## config.mk

```make
export PLATFORM = asap7
export DESIGN_NAME = cell_particle_reader
export DESIGN_NICKNAME = d
export VERILOG_FILES = /design/src/rtl/cell_particle_reader.sv
export SDC_FILE = /design/constraint.sdc
export NUM_CORES = 1
export LEC_CHECK = 0
export BUFFER_PORTS_ARGS = -buffer_cell BUFx2_ASAP7_75t_R
export CAP_MARGIN = 20
export CELL_PAD_IN_SITES_DETAIL_PLACEMENT = 1
export CELL_PAD_IN_SITES_GLOBAL_PLACEMENT = 2
export CORE_AREA = 1 1 31.8 47.4
export CORNER = BC
export DETAILED_ROUTE_END_ITERATION = 8
export DIE_AREA = 0 0 32.8 48.4
export PLACE_DENSITY_LB_ADDON = 0.25
export SLEW_MARGIN = 20
export SYNTH_ARGS = -nofsm -noshare
export SYNTH_HDL_FRONTEND = slang
export SYNTH_SLANG_ARGS = --single-unit
```

## constraint.sdc

```tcl
# times in ps, capacitances in fF
create_clock -name clk -period 470 [get_ports clk]
set_input_delay 47 -clock clk [delete_from_list [all_inputs] [get_ports clk]]
set_output_delay 47 -clock clk [all_outputs]
set_load 2 [all_outputs]
```

## src/rtl/cell_particle_reader.sv

```systemverilog
// ============================================================================
// Module   : cell_particle_reader
// Brief    : Reads a cell's particle count from word 0, then streams words
//            1..count out through a 4-entry fall-through FIFO with handshake.
// Revision : 1.0 - initial release
// ============================================================================
`default_nettype none

module cell_particle_reader #(
  parameter int DATA_WIDTH   = 96,
  parameter int PARTICLE_NUM = 220,
  parameter int ADDR_WIDTH   = 8
) (
  input  logic                  clk,
  input  logic                  rst,
  input  logic                  start,
  output logic                  busy,
  output logic                  done,
  output logic [ADDR_WIDTH-1:0] mem_addr,
  output logic                  mem_rden,
  input  logic [DATA_WIDTH-1:0] mem_q,
  output logic                  out_valid,
  input  logic                  out_ready,
  output logic [DATA_WIDTH-1:0] out_data,
  output logic [ADDR_WIDTH-1:0] out_id,
  output logic                  out_last
);

  localparam logic [ADDR_WIDTH-1:0] c_max_count = ADDR_WIDTH'(PARTICLE_NUM - 1);

  typedef enum logic [2:0] {
    S_IDLE     = 3'd0,
    S_CNT_REQ  = 3'd1,
    S_CNT_WAIT = 3'd2,
    S_STREAM   = 3'd3,
    S_FIN      = 3'd4
  } state_t;

  state_t                  r_state, w_next_state;
  logic                    r_wait_cnt;
  logic [ADDR_WIDTH-1:0]   r_count, w_count_sat;
  // One extra bit so the address counter can step past a full-range count.
  logic [ADDR_WIDTH:0]     r_next_addr;
  logic                    r_v1, r_v2;
  logic [ADDR_WIDTH-1:0]   r_id1, r_id2;
  logic [DATA_WIDTH-1:0]   r_fifo_data [4];
  logic [ADDR_WIDTH-1:0]   r_fifo_id   [4];
  logic [1:0]              r_wr_ptr, r_rd_ptr;
  logic [2:0]              r_occ;
  logic                    w_issue, w_fire, w_push, w_pop, w_fifo_empty, w_room;

  assign w_count_sat  = (mem_q[ADDR_WIDTH-1:0] > c_max_count) ? c_max_count
                                                              : mem_q[ADDR_WIDTH-1:0];
  assign w_fifo_empty = (r_occ == 3'd0);
  // Reserve a FIFO slot for every read still in the 2-cycle memory pipeline.
  assign w_room       = ((r_occ + {2'b00, r_v1} + {2'b00, r_v2}) < 3'd4);
  assign w_issue      = (r_state == S_STREAM) && (r_next_addr <= {1'b0, r_count}) && w_room;
  assign w_fire       = out_valid && out_ready;
  // Returning data bypasses the empty FIFO when it is consumed on arrival.
  assign w_push       = r_v2 && !(w_fire && w_fifo_empty);
  assign w_pop        = w_fire && !w_fifo_empty;
  assign busy         = (r_state != S_IDLE);

  always_ff @(posedge clk or posedge rst) begin
    if (rst) begin
      r_state <= S_IDLE;
    end else begin
      r_state <= w_next_state;
    end
  end

  always_comb begin
    w_next_state = r_state;
    mem_rden     = 1'b0;
    mem_addr     = '0;
    done         = 1'b0;
    case (r_state)
      S_IDLE:     if (start) w_next_state = S_CNT_REQ;
      S_CNT_REQ: begin
        mem_rden     = 1'b1;
        w_next_state = S_CNT_WAIT;
      end
      S_CNT_WAIT: if (r_wait_cnt) w_next_state = (w_count_sat == '0) ? S_FIN : S_STREAM;
      S_STREAM: begin
        if (w_issue) begin
          mem_rden = 1'b1;
          mem_addr = r_next_addr[ADDR_WIDTH-1:0];
        end
        if (w_fire && out_last) w_next_state = S_FIN;
      end
      S_FIN: begin
        done         = 1'b1;
        w_next_state = S_IDLE;
      end
      default:    w_next_state = S_IDLE;
    endcase
  end

  always_comb begin
    out_valid = (r_state == S_STREAM) && (!w_fifo_empty || r_v2);
    out_data  = '0;
    out_id    = '0;
    if (!w_fifo_empty) begin
      out_data = r_fifo_data[r_rd_ptr];
      out_id   = r_fifo_id[r_rd_ptr];
    end else if (r_v2) begin
      out_data = mem_q;
      out_id   = r_id2;
    end
    out_last = out_valid && (out_id == r_count);
  end

  always_ff @(posedge clk or posedge rst) begin
    if (rst) begin
      r_wait_cnt  <= 1'b0;
      r_count     <= '0;
      r_next_addr <= '0;
      r_v1        <= 1'b0;
      r_v2        <= 1'b0;
      r_id1       <= '0;
      r_id2       <= '0;
      r_wr_ptr    <= '0;
      r_rd_ptr    <= '0;
      r_occ       <= '0;
    end else begin
      r_wait_cnt <= (r_state == S_CNT_WAIT) ? ~r_wait_cnt : 1'b0;
      if (r_state == S_CNT_REQ) r_next_addr <= {{ADDR_WIDTH{1'b0}}, 1'b1};
      else if (w_issue)         r_next_addr <= r_next_addr + 1'b1;
      if (r_state == S_CNT_WAIT && r_wait_cnt) r_count <= w_count_sat;
      r_v1  <= w_issue;
      r_id1 <= mem_addr;
      r_v2  <= r_v1;
      r_id2 <= r_id1;
      if (w_push) r_wr_ptr <= r_wr_ptr + 2'd1;
      if (w_pop)  r_rd_ptr <= r_rd_ptr + 2'd1;
      case ({w_push, w_pop})
        2'b10:   r_occ <= r_occ + 3'd1;
        2'b01:   r_occ <= r_occ - 3'd1;
        default: r_occ <= r_occ;
      endcase
    end
  end

  always_ff @(posedge clk) begin
    if (w_push) begin
      r_fifo_data[r_wr_ptr] <= mem_q;
      r_fifo_id[r_wr_ptr]   <= r_id2;
    end
  end

endmodule

`default_nettype wire

```

### Yosys cells after proc, flatten, opt, wreduce, memory -nomap -nowiden

Memory sizes are Yosys's and may differ from the RTL's.
Cells that the tools add are included.

* register bits after elaboration: 46
* RAM bits: 416
* input bits: 100
* output and inout bits: 117
* logic and storage cells: 75
* memories kept: 2

* add/subtract/negate cells: 7
* magnitude comparators: 3
* equal/unequal tests: 10
* multiplexer cells: 21
* bitwise logic cells: 1
* reduce and logical (&&, ||, !) cells: 20

Memory list
* r_fifo_data: depth 4, bits a word 96, read ports 1, clocked after memory_dff 0, wr ports 1, RTL line 46 `logic [DATA_WIDTH-1:0] r_fifo_data [4];`
* r_fifo_id: depth 4, bits a word 8, read ports 1, clocked after memory_dff 0, wr ports 1, RTL line 47 `logic [ADDR_WIDTH-1:0] r_fifo_id [4];`

Operators with widths (count)
* $mux 96: 2
* $mux 8: 5
* $mux 9: 2
* $mux 3: 4
* $pmux 3 s4: 1
* $logic_and 1x1->1: 10
* $add 9x1->9 const B: 1
* $le 9x8->1: 1
* $eq 8x8->1: 1
* $gt 8x8->1 const B: 1
* $logic_not 8->1: 1
* $add 3x1->3: 2
* $eq 3x2->1 const B: 2
* $logic_not 3->1: 2
* $ne 2x2->1 const B: 3
* $pmux 3 s2: 1
* $mux 1: 5
* $add 2x1->2 const B: 2
* $reduce_bool 2->1: 2
* $add 3x1->3 const B: 1
* $eq 3x1->1 const B: 1
* $eq 3x3->1 const B: 1
* $lt 3x3->1 const B: 1
* $reduce_and 3->1: 1
* 8 further kinds: 9

### Longest topological paths before layout

Gate-level depths: netlist of the first run.

* word-level depth: 10
* gate-level depth with buffers: 10
* gate-level depth less buffers: 8

### Worst setup path after synthesis of the first run

No wires, ideal clock.

* path type: register to output
* start point: register r_rd_ptr[0]
* end point: output port out_data[36]
* arrival: 210.0 ps
* path slack: 213.0 ps
* stages on the path, launching flop included: 9
* path buffers: 4
* cells stage by stage: DFFASRHQNx1 > BUFx6f > BUFx2 > BUFx2 > BUFx2 > NAND2x1 > OA211x2 > AO21x1 > AO21x1

* word-level cells in the longest chain between the ends: 2

RTL lines
* start, declared: RTL line 48 `logic [1:0] r_wr_ptr, r_rd_ptr;`
* start signal, assigned: RTL line 135 `if (w_pop) r_rd_ptr <= r_rd_ptr + 2'd1;`
* $mem_v2 4x96
* $mux 96: RTL line 103 `if (!w_fifo_empty) begin`
* end, declared: RTL line 24 `output logic [DATA_WIDTH-1:0] out_data,`

No other way between the ends.

### Worst setup path after layout of the first run

* start point: register r_rd_ptr[1]
* end point: output port out_last

* word-level cells in the longest chain between the ends: 4

RTL lines
* $mem_v2 4x8
* $mux 8: RTL line 103
* $eq 8x8->1: RTL line 110 `out_last = out_valid && (out_id == r_count);`
* $logic_and 1x1->1: RTL line 110
* end, declared: RTL line 26 `output logic out_last`

No other way between the ends.

==> out/metrics.cfg, run 1 <==
[status]
status=complete, no violations

[critical_path]
worstSetupPathType=flop to output pin
crit_fanout=105
rr_endpoint=r_fifo_data[0][8]$_DFFE_PP_
startpoint_type=flop
rr_startpoint=r_state[0]$_DFFE_PP0P_
startpoint=r_rd_ptr[1]$_DFFE_PP0P_
r2r_slack_ps=124
arrival_ps=353
endpoint_kind=output pin
rr_worst_depth=7
crit_required_ps=423

[clock_tree]
cts-resized-gates=0
clk_path_buf_depth=3
cts_buffers=26
cts_root_buf=BUFx16f
cts_sinks=462
clock_latency_ps=70
cts_hold_buf=159
cts_max_level=1
cts_setup_buffers=0
tritoncts=done
path_clk_slew_ps=15

[drt]
vias=23299
wl_per_cell_um=2.69
drtIter0Drc=376
vias_per_cell=6.90
drt-total-wl_um=9060
drc=0
wl_m2_um=3740
m3_length_um=4740
m4_length_um=407
drt_first_pass_iters=3
antenna_left=0

[global_route]
globalRoute.totalOverflow=0
grt_first_pass_wirelength_um=13500
grt_pass1_vias=23090
grt_usage_pct=6.73
grt_max_degree=106

[sta]
finalHoldViolations=0
report.final.slew_viol_count=0
skew_ps=9.41
slew_headroom_pct=39.6
min_period_over_period_pct=85.2
max_slew.worst_pin.slew_ps=193
fin_hold_ws_ps=9.13
period_minus_slack_ps=400
setup_viol=0
fmax_mhz=2500
rsz0062_at_grt=false
setup_tns_ps=0

[yosys]
synth.distinct_cells=36
synthTopCellsByCount=AO21x1 (685), DFFHQNx1 (416), NOR2x1 (304)
synth_area_leaders=DFFHQNx1 (37%), AO21x1 (18%), NOR2x1 (8.2%), AND2x2 (5.8%), DFFASRHQNx1 (5.4%)
yosysTopAreaCell=DFFHQNx1
synth.most_common_cell=AO21x1
async_reset_ff_share_pct=9.96
synth_cells=2648
syn_area_per_cell_um2=0.123
synth_ff_type=DFFHQNx1
synth_seq_cells=462
yosys_warnings=1
yosys.area.top_type_share_pct=37.4
seq_area_frac_synth_pct=42.7
syn_area_um2=325

[die]
fp-row-count=171
io_pins=217
die_h_um=48.4
coreArea_um2=1420
die_area_um2=1590
die_w_um=32.8
start_util_pct=22.9

[finish]
diodes=0
drive_gt1_share_pct=29.8
area_delta_synth_final_pct=14.1
num-fill-cells=7378
final_nets=3027

[place]
hpwlAfterDp_um=5770
gp_congestion=0.528
port_buffers=216

[hold_path]
hold_depth=3
min_to=r_fifo_data[2][87]$_DFFE_PP_
hold_start=mem_q[87]
hold_path.class=input port to flop

[pwr]
power.density_nw_per_um2=25400
power_leakage_nw=218
ir_drop_v=0.00700
p_total_mw=9.40

[flow_run]
max_cap_viol_count=0

[placed cells by master, fill, tap and decap left out, types with 19 or more instances in the layout]
cell / netlist / routed
NAND2x1: 141 / 141
DFFHQNx1: 416 / 416
BUFx24: 0 / 26
AO21x1: 685 / 685
OA21x2: 39 / 39
DFFASRHQNx1: 46 / 46
TIEHIx1: 1 / 46
XNOR2x2: 19 / 19
BUFx2: 188 / 378
AOI21x1: 22 / 22
OA211x2: 114 / 114
BUFx3: 24 / 23
AND3x1: 115 / 110
NOR2x1: 304 / 304
BUFx6f: 1 / 21
INVx1: 243 / 242
AND2x2: 215 / 215
[metal layers]
layer  GRT usage [%]  part of all wire [%]
M5              1.01                   1.9
M4              1.13                   4.5
M3              15.3                    52
M7                 0                     0
M2              14.8                    41
M6                 0                     0
[power by group]
group          internal (mW)  switching (mW)
Sequential              2.80           0.495
Combinational           2.38            2.28
Clock                  0.864           0.576
[layout make-up]
class	instances	area [um2]	area share, %
timing repair buffer	419	32.4	8.75
tie	46	2.01	0.543
sequential	462	139	37.5
tap	428	12.5	3.37
clock buffer	37	13.4	3.61
multi-input combinational	1726	160	43.1
clock inverter	11	0.962	0.260
inverter	246	10.8	2.92
[stage by stage]
step / cell area, um2 / utilization (%) / worst slack [ps] / std cells
2_1_floorplan: 327 / - / 213 / 2693
3_3_place_gp: 344 / 24.3 / 125 / 3168
3_5_place_dp: 344 / 24.3 / 124 / 3168
4_1_cts: 370 / 26.1 / 53.0 / 3375
5_1_grt: 370 / 26.1 / 45.8 / 3375
6_report: 370 / 26.1 / 69.5 / 3375
[kinds of logic (layout without fill, tap and decap cells)]
group / Yosys count / count (layout) / share of synthesized area (%)
adder cells (fa/ha/maj): 1 / 1 / 0.0404
other: 1 / 46 / 0.0135
buffers and inverters: 459 / 713 / 8.24
AND/OR/NAND/NOR: 816 / 816 / 22.2
XOR/XNOR: 21 / 21 / 1.04
AO/OA/AOI/OAI: 888 / 888 / 25.8
flip-flops: 462 / 462 / 42.7
[registers in the layout (all words and copies together), names as in the netlist, 2 cells and up]
register	count
r_fifo_data	384
r_fifo_id	32
r_next_addr	9
r_count	8
r_id1	8
r_id2	8
r_occ	3
r_state	3
r_rd_ptr	2
r_wr_ptr	2
[worst max path at each step]
stage / slack [ps] / cells past startpoint / endpoint
2_1_floorplan: 213 / 8 / out_data[36]
3_3_place_gp: 125 / 6 / r_fifo_data[0][9]$_DFFE_PP_
3_5_place_dp: 124 / 6 / r_fifo_data[0][8]$_DFFE_PP_
4_1_cts: 53 / 7 / out_last
5_1_grt: 46 / 7 / out_last
6_report: 70 / 7 / out_last
[critical path, stage by stage (launching register included)]
cell         delay (ps)
DFFASRHQNx1          46
BUFx6f               44
OA211x2              61
OA21x2               19
OR4x1                26
OR4x1                28
AOI211x1             28
BUFx2                24
Note: power is estimated with default switching activity, not from simulation.
==> run 2, diff against run 1 <==
--- a/config.mk
+++ b/config.mk
@@ -13,7 +13,7 @@
 export CORNER = BC
 export DETAILED_ROUTE_END_ITERATION = 8
 export DIE_AREA = 0 0 32.8 48.4
-export PLACE_DENSITY_LB_ADDON = 0.25
+export PLACE_DENSITY_LB_ADDON = 0.3
 export SLEW_MARGIN = 20
 export SYNTH_ARGS = -nofsm -noshare
 export SYNTH_HDL_FRONTEND = slang
==> run 2 against run 1 <==
  * Clock power decreased by 6%
  * Cell area decreased by 0.35%
  * Clock skew increased by 0.62 ps
  * Combinational power about the same
  * Sequential power about the same
  * Sequential cell count unchanged
  * Clock-buffer cell count increased by 3
  * Critical path type unchanged
  * Critical endpoint is now out_data[58]
==> out/metrics.cfg, run 2 (synthesis results as in run 1) <==
[critical_path]
crit_fanout=86
arrival_ps=389
endpoint_kind=output pin
worstSetupPathType=flop to output pin
startpoint_type=flop
crit_required_ps=423
rr_startpoint=r_state[0]$_DFFE_PP0P_
startpoint=r_rd_ptr[0]$_DFFE_PP0P_

[global_route]
globalRoute.totalOverflow=0
m3_usage_pct=14.8
grt_first_pass_wirelength_um=13400
busiest_layer=M2
grt_max_degree=110
grt_pass1_vias=23107
use_m2_pct=15.2
grt_usage_pct=6.69
grt_use_m4_pct=1.18

[sta]
rsz0062_at_grt=false
setup_viol=0
finalHoldViolations=0
period_minus_slack_ps=436
min_period_over_period_pct=92.7
setup_tns_ps=0
skew_ps=10.0
fin_hold_ws_ps=5.76
max_slew.worst_pin.slew_ps=224
report.final.slew_viol_count=0
slew_headroom_pct=30.0
fmax_mhz=2300

[hold_path]
hold_start=mem_q[38]
hold_path.class=input port to flop

[place]
hpwlAfterDp_um=5790
gp_congestion=0.535
dpl.cell_count=3175
port_buffers=216

[finish]
final_common_cell=AO21x1
register_area_um2=139
fin_cells=3367
area_delta_synth_final_pct=13.7
drive_gt1_share_pct=29.6
mostFrequentLayoutCells=AO21x1 (685), DFFHQNx1 (416), BUFx2 (368)
largest_register_ffs=384
top_register=r_fifo_data
multi_input_area_um2=160
final_nets=3021
num-fill-cells=7363
diodes=0
post-route-util_pct=26.0
largestRegisters=r_fifo_data: 384 flops, r_fifo_id: 32 flops, r_next_addr: 9 flops

[drt]
vias_per_cell=6.94
drtIter0Drc=411
drt_first_pass_iters=4
antenna_left=0
drt-total-wl_um=8980
vias=23353
drc=0
wl_per_cell_um=2.67

[clock_tree]
cts-resized-gates=0
cts_max_level=1
cts_buffers=25
clk_path_buf_depth=3
cts_sinks=462
cts_root_buf=BUFx16f
tritoncts=done
path_clk_slew_ps=21
clock_latency_ps=71

[pwr]
p_total_mw=9.33
power_leakage_nw=217
power.density_nw_per_um2=25300
ir_drop_v=0.00733

[die]
die_area_um2=1590
die_h_um=48.4
io_pins=217
die_w_um=32.8
coreArea_um2=1420
fp-row-count=171
start_util_pct=22.9

[status]
status=complete, no violations

[flow_run]
max_cap_viol_count=0

run 2: cell types whose count changed in the layout (fill, tap and decap cells not counted), sizes merged:
cell / change
INV: -6
BUF: -2
run 2: layout make-up:
class                   instances  share of cell area, %
well taps                     428                   3.38
clock inverters                 5                  0.126
inverters                     246                   2.94
flip-flops and latches        462                   37.6
multi-input cells            1726                   43.2
repair buffers                414                   8.76
tie cells                      46                  0.545
clock buffers                  40                   3.43
run 2: worst max-delay path, cell delays in order (launching register included):
cell and delay, ps:
DFFASRHQNx1 51, BUFx6f 30, BUFx6f 43, NAND2x1 36, OA211x2 25, AO21x1 13, AO21x1 14, BUFx2 15
run 2: worst paths after layout:
check	end	cells after the start	slack (ps)
min in group asynchronous	r_next_addr[0]$_DFFE_PP0P_	2	21
max	out_data[58]	7	34
max in group asynchronous	r_rd_ptr[0]$_DFFE_PP0P_	3	363
min	r_fifo_data[2][38]$_DFFE_PP_	3	6
min reg2reg	r_id2[2]$_DFF_PP0_	1	31
max reg2reg	r_fifo_data[3][57]$_DFFE_PP_	7	110
run 2: per-layer routing:
layer / wire (um) / part of all wire, %
M5: 170 / 1.9
M4: 463 / 5.2
M6: 0 / 0
M7: 0 / 0
M3: 4590 / 51
M2: 3760 / 42
run 2: report_power, final:
group          total (mW)  switching (mW)  leakage, nW  internal [mW]
clock network        1.35           0.550         13.1          0.800
logic                4.68            2.29          135           2.40
registers            3.30           0.492         69.5           2.80
total                9.33            3.33          217           6.00
run 2: timing repair:
item	4_1_cts	5_1_grt
hold buffers	145	1
setup endpoints to repair	0	0
hold endpoints to repair	283	1
setup buffers	0	0
run 2: metrics by stage:
step                      setup slack [ps]  area (um2)
after floorplan                        213         327
after global placement                 119         345
after detailed placement               115         345
after CTS                             42.1         369
after global routing                  16.1         369
final                                 34.4         369
==> run 3, diff against run 2 <==
--- a/config.mk
+++ b/config.mk
@@ -14,6 +14,8 @@
 export DETAILED_ROUTE_END_ITERATION = 8
 export DIE_AREA = 0 0 32.8 48.4
 export PLACE_DENSITY_LB_ADDON = 0.3
+export REMOVE_ABC_BUFFERS = 1
+export SKIP_CTS_REPAIR_TIMING = 1
 export SLEW_MARGIN = 20
 export SYNTH_ARGS = -nofsm -noshare
 export SYNTH_HDL_FRONTEND = slang
==> run 3 against run 2 <==
  * Register-to-register slack better by 5 ps
  * Clock skew decreased by 2.2 ps
  * Largest cell class unchanged
  * Total power rose by 1.8%
  * Clock power up 13%
  * Final cell count decreased by 1.0%
==> out/metrics.cfg, run 3 (synthesis results as in run 1) <==
[clock_tree]
tritoncts=done
clk_path_buf_depth=3
cts_max_level=1
cts_root_buf=BUFx16f
cts_buffers=26
clock_latency_ps=70
path_clk_slew_ps=16
cts_sinks=462

[critical_path]
startpoint_type=flop
path_buf_inv=2
crit_slowest_cell=DFFASRHQNx1
crit_chain=BUFx6f, NAND2x1, OA211x2, AO21x1, AO21x1, BUFx2
rr_startpoint=r_state[1]$_DFFE_PP0P_
worstSetupPathType=flop to output pin
rr_worst_depth=7
crit_fanout=86
crit_required_ps=423
rr_endpoint=r_fifo_data[3][30]$_DFFE_PP_
arrival_ps=380
endpoint_kind=output pin
r2r_slack_ps=115
slowest_delay_ps=103
crit_path_frequent_cell=AO21x1
crit_family=flip-flops

[flow_run]
max_cap_viol_count=0

[finish]
largest_register_ffs=384
top_register=r_fifo_data
final_common_cell=AO21x1
area_delta_synth_final_pct=13.7
drive_gt1_share_pct=28.8
fin_cells=3333
diodes=0
final_cell_area_um2=369
largestRegisters=r_fifo_data: 384 flops, r_fifo_id: 32 flops, r_next_addr: 9 flops
final_nets=2985
mostFrequentLayoutCells=AO21x1 (685), DFFHQNx1 (416), BUFx2 (335)

[drt]
drt_first_pass_iters=4
vias=23269
drtIter0Drc=422
drt-total-wl_um=9030
vias_per_cell=6.98
wl_per_cell_um=2.71
antenna_left=0
drc=0

[pwr]
power.density_nw_per_um2=25700
ir_drop_v=0.00537
power_leakage_nw=218

[die]
coreArea_um2=1420
die_area_um2=1590
die_h_um=48.4
fp-row-count=171
io_pins=217
die_w_um=32.8
start_util_pct=22.9

[sta]
slew_headroom_pct=29.4
min_period_over_period_pct=90.9
setup_viol=0
finalHoldViolations=0
fmax_mhz=2340
skew_ps=7.79
report.final.slew_viol_count=0
max_slew.worst_pin.slew_ps=226
period_minus_slack_ps=427
rsz0062_at_grt=false
setup_ws_ps=42.6
setup_tns_ps=0

[global_route]
globalRoute.totalOverflow=0
grt_max_degree=110
grt_pass1_vias=22537
grt_first_pass_wirelength_um=13200
grt_usage_pct=6.63

[place]
pre_cts_ws_ps=120
port_buffers=216
dpl.cell_count=3167
dpl_cell_area_um2=345
gp_congestion=0.527
hpwlAfterDp_um=5610

[status]
status=complete, no violations

[hold_path]
hold_path.class=input port to async pin

[run 3: cell types whose count changed in the layout (fill, tap and decap cells not counted), sizes merged]
cell / delta
CKINVDC: +3
INV: +2
BUF: -39
[run 3: layout make-up]
class	instances	area [um2]
clock buffers	38	14.2
well taps	428	12.5
clock inverters	10	1.68
tie cells	46	2.01
inverters	246	10.8
repair buffers	377	29.6
fillers	7346	1050
multi-input cells	1726	160
flip-flops and latches	462	139
[run 3: worst max-delay path by stage]
| stage | start | to | slack [ps] | cells after the start |
|---|---|---|---|---|
| 6_report | r_rd_ptr[0]$_DFFE_PP0P_ | out_data[29] | 43 | 6 |
| 5_1_grt | r_rd_ptr[0]$_DFFE_PP0P_ | out_data[34] | 24 | 6 |
| 4_1_cts | r_rd_ptr[1]$_DFFE_PP0P_ | out_last | 42 | 7 |
| 3_5_place_dp | r_state[1]$_DFFE_PP0P_ | r_fifo_data[3][30]$_DFFE_PP_ | 120 | 7 |
| 3_3_place_gp | r_state[0]$_DFFE_PP0P_ | r_fifo_data[3][30]$_DFFE_PP_ | 121 | 7 |
| 2_1_floorplan | r_rd_ptr[0]$_DFFE_PP0P_ | out_last | -772 | 5 |
[run 3: worst register-to-register path: stages (launching register included)]
cell         delay (ps)
DFFASRHQNx1          59
INVx2                19
AND4x1               52
AOI21x1              37
NAND2x1              32
OR2x2                57
BUFx6f               48
AO21x1               42
[run 3: power by group]
group	internal [mW]	total (mW)	switching, mW
sequential	2.80	3.32	0.512
combinational	2.39	4.66	2.27
clock	0.929	1.52	0.591
[run 3: metrics by stage]
step / hold WS [ps] / total power, mW / util [%]
after floorplan: 30.8 / 7.06 / -
after global placement: 31.3 / 8.00 / 24.3
after detailed placement: 31.3 / 8.06 / 24.3
after CTS: -21.4 / 9.58 / 25.4
after global routing: 0.0269 / 9.88 / 26.0
final: 5.56 / 9.50 / 26.0
[run 3: metal layers]
metal	routed length, um	GRT usage, %	vias to the layer above
M7	0	0	-
M6	0	0	0
M5	155	1.01	0
M4	467	1.24	141
M3	4550	14.3	782
M2	3870	15.4	13234
M1	-	-	9112
